## config.mk

```make
export PLATFORM = asap7
export DESIGN_NAME = fetch_sequencer
export DESIGN_NICKNAME = d
export VERILOG_FILES = /design/src/rtl/fetch_sequencer.sv
export SDC_FILE = /design/constraint.sdc
export NUM_CORES = 1
export LEC_CHECK = 0
export BUFFER_PORTS_ARGS = -buffer_cell BUFx2_ASAP7_75t_R
export CAP_MARGIN = 20
export CORE_MARGIN = 1
export CORE_UTILIZATION = 45
export CORNER = BC
export DETAILED_ROUTE_END_ITERATION = 7
export PLACE_DENSITY = 0.78
export SYNTH_ARGS = -nofsm -noshare
export SYNTH_HDL_FRONTEND = slang
export SYNTH_SLANG_ARGS = --single-unit
```

## constraint.sdc

```tcl
# times in ps, capacitances in fF
create_clock -name clk -period 260 [get_ports clk]
set_clock_uncertainty 10 [all_clocks]
set_input_delay 26 -clock clk [delete_from_list [all_inputs] [get_ports clk]]
set_output_delay 26 -clock clk [all_outputs]
set_load 0.5 [all_outputs]
```

## src/rtl/fetch_sequencer.sv

```systemverilog
// Instruction fetch sequencer: one outstanding imem request, redirect/kill, decode handshake.
// Optional: define FETCH_MISALIGN_TRAP_EN to trap misaligned redirect targets.
module fetch_sequencer #(
  parameter int               WIDTH    = 32,
  parameter logic [WIDTH-1:0] RESET_PC = '0
) (
  input  logic             clk,
  input  logic             rst,
  input  logic             redirect_valid,
  input  logic [WIDTH-1:0] redirect_pc,
  output logic             imem_req,
  output logic [WIDTH-1:0] imem_addr,
  input  logic             imem_gnt,
  input  logic             imem_rvalid,
  input  logic [31:0]      imem_rdata,
  output logic             if_valid,
  output logic [31:0]      if_instr,
  output logic [WIDTH-1:0] if_pc,
  input  logic             if_ready
`ifdef FETCH_MISALIGN_TRAP_EN
  ,
  output logic             fetch_misalign
`endif
);

  typedef enum logic [2:0] {
    IDLE,
    REQ,
    RESP,
    HOLD,
    HALT
  } state_e;

  state_e           state_q;
  logic [WIDTH-1:0] pc_q;
  logic [WIDTH-1:0] req_pc_q;
  logic             kill_q;
  logic             if_valid_q;
  logic [31:0]      if_instr_q;
  logic [WIDTH-1:0] if_pc_q;

  logic [WIDTH-1:0] pc_inc;
  logic [WIDTH-1:0] tgt_pc;
  logic             redir;

  assign pc_inc = pc_q + WIDTH'(4);

`ifdef FETCH_MISALIGN_TRAP_EN
  logic misalign_q;
  logic trap;
  assign tgt_pc = redirect_pc;
  assign trap   = redirect_valid && (redirect_pc[1:0] != 2'b00)
                  && (state_q != HALT);
  assign redir  = redirect_valid && !trap;
  assign fetch_misalign = misalign_q;
`else
  // Low address bits are not meaningful for 32-bit fetch; force them to zero.
  assign tgt_pc = {redirect_pc[WIDTH-1:2], 2'b00};
  assign redir  = redirect_valid;
`endif

  assign imem_req  = (state_q == REQ);
  assign imem_addr = (state_q == REQ) ? pc_q : '0;
  assign if_valid  = if_valid_q;
  assign if_instr  = if_instr_q;
  assign if_pc     = if_pc_q;

  always_ff @(posedge clk or posedge rst) begin
    if (rst) begin
      state_q    <= IDLE;
      pc_q       <= RESET_PC;
      req_pc_q   <= '0;
      kill_q     <= 1'b0;
      if_valid_q <= 1'b0;
      if_instr_q <= '0;
      if_pc_q    <= '0;
`ifdef FETCH_MISALIGN_TRAP_EN
      misalign_q <= 1'b0;
`endif
    end else begin
`ifdef FETCH_MISALIGN_TRAP_EN
      misalign_q <= trap;
      if (trap) begin
        if_valid_q <= 1'b0;
        kill_q     <= 1'b0;
        state_q    <= HALT;
      end else
`endif
      unique case (state_q)
        IDLE: begin
          if (redir) pc_q <= tgt_pc;
          state_q <= REQ;
        end
        REQ: begin
          if (imem_gnt) begin
            req_pc_q <= pc_q;
            pc_q     <= redir ? tgt_pc : pc_inc;
            kill_q   <= redir;
            state_q  <= RESP;
          end else if (redir) begin
            pc_q <= tgt_pc;
          end
        end
        RESP: begin
          if (redir) pc_q <= tgt_pc;
          if (imem_rvalid) begin
            // Stale (killed) or redirected-over data is dropped.
            if (!kill_q && !redir) begin
              if_instr_q <= imem_rdata;
              if_pc_q    <= req_pc_q;
              if_valid_q <= 1'b1;
              state_q    <= HOLD;
            end else begin
              state_q <= REQ;
            end
            kill_q <= 1'b0;
          end else if (redir) begin
            kill_q <= 1'b1;
          end
        end
        HOLD: begin
          if (redir || if_ready) begin
            if (redir) pc_q <= tgt_pc;
            if_valid_q <= 1'b0;
            state_q    <= REQ;
          end
        end
        HALT: begin
          state_q <= HALT;
        end
        default: begin
          state_q <= IDLE;
        end
      endcase
    end
  end

endmodule

```

==> key figures, run 1 <==
Worst setup path
  • Worst path cell trace: OR5x1 -> OR4x2 -> OR4x1 -> OR3x1 -> OA211x2 -> BUFx2
  • Crit path largest cell delay: 50 ps
  • Bufs and invs on worst path: 1
  • Critical path startpoint category: flop
  • Reg-to-reg startpoint: pc_q[6]$_DFFE_PP0P_
  • Slowest stage cell, crit path: OR4x2
  • Critical path class: flop to flop
  • Worst endpoint data arrival time: 299 ps
  • R2r setup slk: 7 ps
  • FF-to-FF End: pc_q[13]$_DFFE_PP0P_
  • Nature of the critical path endpoint: flop
  • Worst Path Required: 306 ps
  • Crit path max-delay family: simple AND/OR/NAND/NOR gates
  • Worst Reg2Reg Path Length in Cells: 6
  • Critical Path Fanout Max: 13

Cells and area
  • Share of layout cells above drive strength 1: 44.4%
  • Nets@finish: 1257
  • Area delta synth->final: 39.1%
  • Fill count: 1102
  • Layout Cells excl Fill: 1310
  • Most frequent cells in the layout: 337 x BUFx2, 133 x DFFASRHQNx1, 133 x TIEHIx1
  • Util after Layout: 63.3%
  • Register Area: 50.4 sq um
  • Layout Cell Area excl Fill: 141 sq um
  • Commonest non-fill, non-tap cell in the layout: BUFx2
  • Antenna Cells: 0
  • Area of the multi-input gates: 42.1 sq um

Floorplanning
  • Core Area: 222 sq um
  • Total I/O pin count: 168
  • Die Span Y: 17.0 um
  • Die area: 288 sq um
  • Die Wd: 17.0 um
  • Rows: 55
  • Starting Density: 45.5%

Outcome
  • Status: completed

Drt
  • Drt wl/cell: 1.96 um
  • DRC Markers: 0
  • M4 WL post-DR: 297 um
  • Detailed-routed wire length on M3: 1280 um
  • Wl on M2: 890 um
  • DR vias: 8583
  • Initial DRC Count: 164
  • Pre-antenna DRT Iters: 4
  • Detail Route Antenna Nets: 0
  • Vias/cell: 6.55
  • Routed WL: 2570 um

STA
  • Final setup vio count: 0
  • Final Hold Slack: 2.70 ps
  • RSZ-0062 raised after global routing: true
  • Final Cycle Share: 97.5%
  • Max Transition Viols Final: 0
  • Worst-Margin Slew: 97.6 ps
  • Fin. Hold Viols: 0
  • Fin crit period: 253 ps
  • Max Fclk: 3950 MHz
  • Slew HR: 69.5%
  • Setup TNS: 0 ps
  • Final setup margin: 6.54 ps

Logic synthesis
  • Synth Warn #: 1
  • FFs w/ async S/R, synth: 100%
  • Sequential area share after synthesis: 49.9%
  • Synth Flop Type: DFFASRHQNx1
  • Yosys top cell area share: 49.9%
  • Flops & latches, synth: 133
  • Post-Syn Instances: 708
  • Cell accounting for the most synthesized area: DFFASRHQNx1
  • Top cells by area, synth: DFFASRHQNx1 50%, AOI21x1 6.5%, OA21x2 6.0%, INVx1 4.2%, AO21x1 4.1%
  • Mapped cell area: 101 sq um
  • Synth Area per Inst: 0.143 sq um
  • Synth cell types: 32

Place
  • Port bufs: 165
  • Gpl congestion: 0.568
  • Placed Instances: 1105
  • Place WS: 16.6 ps
  • Final HPWL DP: 1740 um
  • Placed Area: 122 sq um

Global routing
  • Largest net degree at the start of global routing: 39
  • GRT M2 Usage: 25.2%
  • GRT busiest layer: M2
  • M4 usage: 2.68%
  • Routing usage on M3: 22.7%
  • First-pass GRT wire length: 4060 um
  • Total GRT Usage: 11.0%
  • Vias in the first global route: 8111
  • Grt total ovfl: 0

Clock tree
  • CTS sink cnt: 133
  • Root Buffer: BUFx4
  • TritonCTS buffer count: 17
  • Clk buf depth: 2
  • Clock-pin slew on the worst setup and hold paths: 13 ps
  • CTS tree: done
  • Max H-tree Level: 4
  • Clock latency on the worst-skew pair: 61 ps

Pwr
  • Overall power: 3.74 mW
  • Leakage power: 72.0 nW
  • Peak supply drop: 0.00788 V
  • Power per Cell Area: 26600 nW/um^2

Run
  • MaxCap Viol Count: 0

Min path
  • Worst hold path type: primary input to async pin
-- tightest hold or removal path, delay by kind of cell --
family | cells | cell delay [ps]
buffers and inverters | 5 | 67
-- synth_stat cells (2+ instances only) --
cell type	number
AND2x2	26
AND3x1	43
AND4x1	5
AND5x1	2
AO21x1	47
AO221x1	2
AO22x1	4
AO32x1	11
AOI21x1	56
AOI22x1	3
BUFx2	51
BUFx3	3
BUFx6f	2
DFFASRHQNx1	133
INVx1	98
NAND2x1	25
NAND3x1	2
NOR2x1	42
OA211x2	12
OA21x2	59
OAI21x1	7
OAI22x1	2
OR2x2	13
OR3x1	18
OR4x1	25
OR5x1	11
-- flip-flops by register name, indices dropped and copies added, names as in the netlist --
signal    count
pc_q         32
req_pc_q     32
if_instr     32
if_pc        32
kill_q        1
state_q       3
if_valid      1
-- how the worst max path moves through the flow --
| stage | startpoint | cells after the start | endpoint | slack [ps] |
|---|---|---|---|---|
| floorplan | pc_q[6]$_DFFE_PP0P_ | 8 | pc_q[24]$_DFFE_PP0P_ | 13 |
| global placement | pc_q[6]$_DFFE_PP0P_ | 6 | pc_q[18]$_DFFE_PP0P_ | 19 |
| detailed placement | pc_q[6]$_DFFE_PP0P_ | 6 | pc_q[18]$_DFFE_PP0P_ | 17 |
| CTS | state_q[2]$_DFFE_PP0P_ | 6 | imem_addr[26] | 1 |
| global route | state_q[2]$_DFFE_PP0P_ | 6 | imem_req | -1 |
| finish | pc_q[6]$_DFFE_PP0P_ | 6 | pc_q[13]$_DFFE_PP0P_ | 7 |
-- routing by layer --
metal  part of all wire, %  vias up
M7                       0        -
M6                       0        0
M5                     3.9        0
M4                      12      113
M3                      50      639
M2                      35     4608
M1                       -     3223
-- cell families after synthesis --
logic type             after synthesis  synth area share (%)
AND/OR/NAND/NOR                    213                  19.5
other                                1                0.0433
AO/OA/AOI/OAI                      205                  21.8
XOR/XNOR                             2                 0.317
buffers and inverters              154                  8.47
flip-flops                         133                  49.9
-- cell type report --
cell class	instances	share of cell area, %
flip-flops and latches	133	35.9
multi-input cells	420	30.0
repair buffers	384	20.7
tie cells	133	4.14
clock buffers	24	3.39
inverters	98	3.07
well taps	110	2.28
clock inverters	8	0.519
-- report_power, final --
part           leakage [nW]  internal (mW)  switching (mW)
Sequential             16.0           1.18           0.203
Combinational          50.9          0.829           0.667
Clock                  5.06          0.527           0.331
Total                  72.0           2.54            1.20
-- what timing repair did --
item / CTS / global route
hold buffers: 171 / 1
resized for setup: 1 / 7
setup buffers: 1 / 0
hold endpoints to repair: 105 / 1
endpoints found under the setup margin: 12 / 27
(Power assumes the default switching activity.)
==> run 2: changes to the inputs <==
--- a/config.mk
+++ b/config.mk
@@ -7,6 +7,7 @@
 export LEC_CHECK = 0
 export BUFFER_PORTS_ARGS = -buffer_cell BUFx2_ASAP7_75t_R
 export CAP_MARGIN = 20
+export CORE_ASPECT_RATIO = 0.9
 export CORE_MARGIN = 1
 export CORE_UTILIZATION = 45
 export CORNER = BC
==> run 2 against run 1 <==
  * The flow now finishes with violations (negative setup slack)
  * Global-route usage decreased by 0.30 points
  * Cell count about the same
  * Non-clock buffer count increased by 7
  * Flip-flop and latch count unchanged
  * Critical path depth increased by 1
  * Register-to-register slack got worse by 8 ps
  * Wire length decreased by 0.89%
  * Sequential power about the same
  * Core utilization increased by 0.31 points
==> key figures, run 2 (synthesis results as in run 1) <==
Outcome
  • Status: complete, but fails checks
  • Failing checks: negative setup slack

Min path
  • Hold Crit Start: imem_rdata[6]
  • Hold endpoint: if_instr[6]$_DFFE_PP0P_
  • Hold Path Depth: 5
  • Worst hold path type: primary input to flop

Worst setup path
  • Critical path class: flop to flop
  • Crit path largest cell delay: 46 ps (-4 ps)
  • Worst path cell trace: BUFx3 -> AND3x1 -> AND3x1 -> BUFx6f -> AO21x1 -> OA21x2 -> BUFx2
  • R2r setup slk: -1 ps (-8 ps)
  • Crit path max-delay family: simple AND/OR/NAND/NOR gates
  • Worst endpoint data arrival time: 297 ps (-2 ps)
  • Worst Path Required: 296 ps (-9 ps)
  • Crit. path cell count: 7 (+1)
  • Critical Path Fanout Max: 56 (+43)
  • Worst Reg2Reg Path Length in Cells: 7 (+1)
  • FF-to-FF End: if_instr[17]$_DFFE_PP0P_
  • Bufs and invs on worst path: 3 (+2)
  • Critical path startpoint category: flop
  • Most frequent cell on the critical path: AND3x1
  • Nature of the critical path endpoint: flop
  • Slowest stage cell, crit path: DFFASRHQNx1
  • Reg-to-reg startpoint: state_q[2]$_DFFE_PP0P_

Clock tree
  • CTS sink cnt: 133 (unchanged)
  • Clk buf depth: 2 (unchanged)
  • Clock latency on the worst-skew pair: 63 ps (about the same)
  • Max H-tree Level: 4 (unchanged)
  • Root Buffer: BUFx4
  • TritonCTS buffer count: 17 (unchanged)
  • CTS tree: done
  • Clock-pin slew on the worst setup and hold paths: 13 ps (about the same)

Drt
  • Vias/cell: 6.63 (+1.2%)
  • Wl on M2: 898 um (+0.90%)
  • DR vias: 8693 (+1.3%)
  • Pre-antenna DRT Iters: 4 (unchanged)
  • Routed WL: 2550 um (-0.89%)
  • Detail Route Antenna Nets: 0 (unchanged)
  • M4 WL post-DR: 281 um (-5.4%)
  • Initial DRC Count: 211 (+29%)
  • Drt wl/cell: 1.94 um (-0.97%)
  • Detailed-routed wire length on M3: 1260 um (-2.0%)
  • DRC Markers: 0 (unchanged)

Floorplanning
  • Die area: 289 sq um (about the same)
  • Rows: 52 (-5.5%)
  • Total I/O pin count: 168 (unchanged)
  • Die Wd: 17.8 um (+4.8%)
  • Die Span Y: 16.2 um (-4.5%)
  • Core Area: 221 sq um (-0.33%)
  • Starting Density: 45.6% (+0.15 points)

Cells and area
  • Most frequent cells in the layout: 344 x BUFx2, 133 x DFFASRHQNx1, 133 x TIEHIx1
  • Fill count: 1115 (+1.2%)
  • Nets@finish: 1264 (+0.56%)
  • Commonest non-fill, non-tap cell in the layout: BUFx2
  • Layout Cells excl Fill: 1311 (+0.076%)
  • Antenna Cells: 0 (unchanged)
  • Share of layout cells above drive strength 1: 44.7% (+0.32 points)
  • Area delta synth->final: 39.3%

STA
  • Fin crit period: 261 ps (+7.53 ps)
  • Worst-Margin Slew: 126 ps (+28.7 ps)
  • Slew HR: 60.5% (-9.0 points)
  • Final setup vio count: 2 (+2)
  • Fin. Hold Viols: 0 (unchanged)
  • Max Fclk: 3830 MHz (-2.9%)
  • Final setup margin: -0.995 ps (-7.53 ps)
  • Max Transition Viols Final: 0 (unchanged)
  • Final Cycle Share: 100% (+2.9 points)
  • RSZ-0062 raised after global routing: false

Global routing
  • Vias in the first global route: 7954 (-1.9%)
  • Grt total ovfl: 0 (unchanged)
  • Total GRT Usage: 10.7% (-0.30 points)
  • Largest net degree at the start of global routing: 57 (+46%)
  • First-pass GRT wire length: 4000 um (-1.6%)

Place
  • Final HPWL DP: 1740 um (about the same)
  • Port bufs: 165 (unchanged)
  • Gpl congestion: 0.582 (+2.5%)
  • Placed Instances: 1097 (-0.72%)

Pwr
  • Overall power: 3.67 mW (-1.8%)
  • Leakage power: 71.7 nW (-0.31%)
  • Power per Cell Area: 26100 nW/um^2 (-1.9%)
  • Peak supply drop: 0.00827 V (+4.8%)

Run
  • MaxCap Viol Count: 0 (unchanged)
-- run 2: worst min-delay path, delay by kind of cell --
family / cells / cell delay, ps
AOI/OAI and AO/OA: 1 / 15
buffers and inverters: 4 / 46
-- run 2: worst max-delay path by stage --
stage	start	end	slack, ps
2_1_floorplan	pc_q[6]$_DFFE_PP0P_	pc_q[24]$_DFFE_PP0P_	13
3_3_place_gp	state_q[2]$_DFFE_PP0P_	pc_q[28]$_DFFE_PP0P_	20
3_5_place_dp	state_q[2]$_DFFE_PP0P_	pc_q[28]$_DFFE_PP0P_	17
4_1_cts	state_q[0]$_DFFE_PP0P_	imem_addr[23]	4
5_1_grt	state_q[2]$_DFFE_PP0P_	if_instr[17]$_DFFE_PP0P_	2
6_report	state_q[2]$_DFFE_PP0P_	if_instr[17]$_DFFE_PP0P_	-1
-- run 2: repair_timing --
item	CTS	global route
endpoints found under the setup margin	33	8
setup buffers	2	2
resized for setup	1	1
hold buffers	177	1
hold endpoints to repair	101	1
-- run 2: layer usage --
| metal | track usage (%) | vias up | part of all wire, % |
|---|---|---|---|
| M1 | - | 3237 | - |
| M2 | 24.6 | 4628 | 35 |
| M3 | 21.4 | 690 | 49 |
| M4 | 2.86 | 138 | 11 |
| M5 | 3.38 | 0 | 4.4 |
| M6 | 0 | 0 | 0 |
| M7 | 0 | - | 0 |
-- run 2: area by class of cell --
type	count	area, sq um	share of cell area (%)
timing repair buffer	391	29.6	21.1
multi-input combinational	420	42.1	29.9
clock buffer	20	3.91	2.78
tap	104	3.03	2.15
tie	133	5.82	4.13
sequential	133	50.4	35.8
inverter	98	4.33	3.08
clock inverter	12	1.50	1.07
-- run 2: metrics by stage --
step | hold slack (ps) | area (sq um) | setup WS [ps] | setup TNS [ps] | util [%]
floorplan | 15.9 | 107 | 13.0 | 0 | -
global placement | 28.5 | 122 | 20.2 | 0 | 55.1
detailed placement | 28.9 | 122 | 16.8 | 0 | 55.1
CTS | 0.287 | 140 | 3.63 | 0 | 63.5
global route | 0.380 | 141 | 1.56 | 0 | 63.6
finish | 2.17 | 141 | -0.995 | -1.01 | 63.6
-- run 2: where the power goes --
part           internal [mW]  total (mW)  switching, mW
Combinational          0.831        1.50          0.666
Clock                  0.449       0.793          0.344
Sequential              1.18        1.38          0.201
==> run 3: changes to the inputs <==
--- a/config.mk
+++ b/config.mk
@@ -12,7 +12,7 @@
 export CORE_UTILIZATION = 45
 export CORNER = BC
 export DETAILED_ROUTE_END_ITERATION = 7
-export PLACE_DENSITY = 0.78
+export PLACE_DENSITY = 0.75
 export SYNTH_ARGS = -nofsm -noshare
 export SYNTH_HDL_FRONTEND = slang
 export SYNTH_SLANG_ARGS = --single-unit
==> constraint.sdc (replaced) <==
# times in ps, capacitances in fF
create_clock -name clk -period 321 [get_ports clk]
set_clock_uncertainty 10 [all_clocks]
set_input_delay 32.1 -clock clk [delete_from_list [all_inputs] [get_ports clk]]
set_output_delay 32.1 -clock clk [all_outputs]
set_load 5 [all_outputs]
==> run 3 against run 2 <==
  * The flow finishes with violations (negative hold slack)
  * Via count fell by 4.3%
  * Worst hold slack got worse by 2.8 ps
  * Cell count fell by 3.6%
  * Wire length fell by 4.9%
  * Global-route usage fell by 0.41 points
  * Critical path depth fell by 2
  * Register-to-register slack improved by 44 ps
  * Die area did not move
  * Core utilization fell by 1.9 points
  * Combinational power barely moved
  * Setup slack improved by 9.4 ps
  * Total power fell by 11%
  * Critical path type is now flop to output pin
  * Critical endpoint is now imem_addr[28]
  * Largest power group unchanged
  * Highest routed layer unchanged
==> key figures, run 3 (synthesis results as in run 1) <==
Worst setup path
  • Worst Path Required: 279 ps (-18 ps)
  • Worst endpoint data arrival time: 270 ps (-27 ps)
  • Critical path startpoint category: flop
  • R2r setup slk: 43 ps (+44 ps)
  • Worst Reg2Reg Path Length in Cells: 6 (-1)
  • Crit path to: imem_addr[28]
  • Reg-to-reg startpoint: pc_q[3]$_DFFE_PP0P_
  • Critical Path Fanout Max: 17 (-70%)
  • Critical path class: flop to output pin
  • Worst Setup SP: state_q[1]$_DFFE_PP0P_
  • FF-to-FF End: pc_q[9]$_DFFE_PP0P_
  • Nature of the critical path endpoint: output pin

Clock tree
  • Root Buffer: BUFx4
  • CTS tree: done
  • CTS-repair resized insts: 0 (-1)
  • TritonCTS buffer count: 17 (unchanged)
  • CTS sink cnt: 133 (unchanged)
  • Clk buf depth: 2 (unchanged)
  • Clock-pin slew on the worst setup and hold paths: 11 ps (about the same)
  • Clock latency on the worst-skew pair: 63 ps (about the same)
  • Max H-tree Level: 4 (unchanged)

Floorplanning
  • Total I/O pin count: 168 (unchanged)
  • Die area: 289 sq um (unchanged)
  • Core Area: 221 sq um (unchanged)
  • Rows: 52 (unchanged)
  • Die Span Y: 16.2 um (unchanged)
  • Die Wd: 17.8 um (unchanged)
  • Starting Density: 45.6% (unchanged)

Outcome
  • Status: complete, but fails checks
  • Failing checks: negative hold slack

STA
  • Fin. Hold Viols: 1 (+1)
  • Final Cycle Share: 97.4%
  • Final Hold Slack: -0.621 ps (-2.79 ps)
  • Max Fclk: 3200 MHz
  • Slew HR: 65.3% (+4.7 points)
  • Setup TNS: 0 ps (+1.01 ps)
  • Fin crit period: 313 ps
  • Max Transition Viols Final: 0 (unchanged)
  • RSZ-0062 raised after global routing: false
  • Worst-Margin Slew: 111 ps (-15.2 ps)
  • Final setup vio count: 0 (-2)

Global routing
  • Total GRT Usage: 10.2% (-0.41 points)
  • Vias in the first global route: 7777 (-2.2%)
  • Largest net degree at the start of global routing: 67 (+18%)
  • First-pass GRT wire length: 3870 um (-3.2%)
  • Grt total ovfl: 0 (unchanged)

Drt
  • DR vias: 8321 (-4.3%)
  • M4 WL post-DR: 243 um (-14%)
  • Routed WL: 2420 um (-4.9%)
  • Initial DRC Count: 278 (+32%)
  • Wl on M2: 879 um (-2.1%)
  • Detailed-routed wire length on M3: 1200 um (-4.7%)
  • Drt wl/cell: 1.92 um (-1.4%)
  • Pre-antenna DRT Iters: 4 (unchanged)
  • DRC Markers: 0 (unchanged)
  • Detail Route Antenna Nets: 0 (unchanged)
  • Vias/cell: 6.58 (-0.72%)

Min path
  • Worst hold path type: primary input to async pin

Pwr
  • Leakage power: 68.4 nW (-4.6%)
  • Power per Cell Area: 23800 nW/um^2 (-8.6%)
  • Peak supply drop: 0.00856 V (+3.6%)

Place
  • Placed Area: 120 sq um (-1.8%)
  • Port bufs: 165 (unchanged)
  • Gpl congestion: 0.569 (-2.4%)
  • Final HPWL DP: 1660 um (-4.2%)

Cells and area
  • Commonest non-fill, non-tap cell in the layout: BUFx2
  • Antenna Cells: 0 (unchanged)
  • Most frequent cells in the layout: 326 x BUFx2, 133 x DFFASRHQNx1, 133 x TIEHIx1
  • Share of layout cells above drive strength 1: 42.4% (-2.3 points)
  • Nets@finish: 1218 (-3.6%)
  • Area delta synth->final: 35.0%
  • Layout Cell Area excl Fill: 136 sq um (-3.1%)

Run
  • MaxCap Viol Count: 0 (unchanged)
==> run 3: what timing repair did <==
action	CTS	global route
setup buffers	0	0
hold buffers	155	6
hold endpoints to repair	106	6
==> run 3: per-layer routing <==
layer  share of wire (%)  up-vias  track usage (%)
M1                     -     3144                -
M2                    36     4433             23.8
M3                    49      606             20.6
M4                    10      138             3.09
M5                   4.2        0             2.75
M6                     0        0                0
M7                     0        -                0
==> run 3: metrics by stage <==
| step | hold slack, ps | total power [mW] | cells | utilization [%] | worst slack, ps |
|---|---|---|---|---|---|
| 4_1_cts | 0.0671 | 3.25 | 1258 | 61.4 | 11.7 |
| 3_5_place_dp | 28.8 | 2.50 | 1072 | 54.1 | 52.9 |
| 5_1_grt | 0.300 | 3.35 | 1264 | 61.6 | 0.154 |
| 2_1_floorplan | 22.0 | 2.18 | 840 | - | 31.1 |
| 6_report | -0.621 | 3.25 | 1264 | 61.6 | 8.41 |
| 3_3_place_gp | 28.5 | 2.49 | 1072 | 54.1 | 51.8 |
==> run 3: worst min path at each step <==
stage	from	to	depth (start not counted)
after floorplan	redirect_pc[15]	pc_q[15]$_DFFE_PP0P_	2
after global placement	req_pc_q[11]$_DFFE_PP0P_	req_pc_q[11]$_DFFE_PP0P_	1
after detailed placement	req_pc_q[11]$_DFFE_PP0P_	req_pc_q[11]$_DFFE_PP0P_	1
after CTS	redirect_pc[14]	pc_q[14]$_DFFE_PP0P_	4
after global routing	redirect_pc[26]	pc_q[26]$_DFFE_PP0P_	4
final	rst	if_instr[17]$_DFFE_PP0P_	4
==> run 3: report_power, final <==
group | internal (mW) | switching, mW | leakage [nW] | total (mW)
Sequential | 0.956 | 0.183 | 16.0 | 1.14
Combinational | 0.651 | 0.820 | 47.9 | 1.47
Clock | 0.375 | 0.267 | 4.53 | 0.641
==> run 3: final cells by class <==
class | count | area, sq um
Fill cell | 1169 | 84.9
Sequential cell | 133 | 50.4
Multi-Input combinational cell | 420 | 42.1
Timing Repair Buffer | 345 | 25.8
Tie cell | 133 | 5.82
Inverter | 98 | 4.32
Clock buffer | 21 | 4.13
Tap cell | 104 | 3.03
Clock inverter | 10 | 0.860
==> run 3: worst max-delay path, cell delays in order (launching register included) <==
cell	delay (ps)
DFFASRHQNx1	59
INVx1	16
OR3x1	54
BUFx6f	35
NOR2x1	15
BUFx2	23
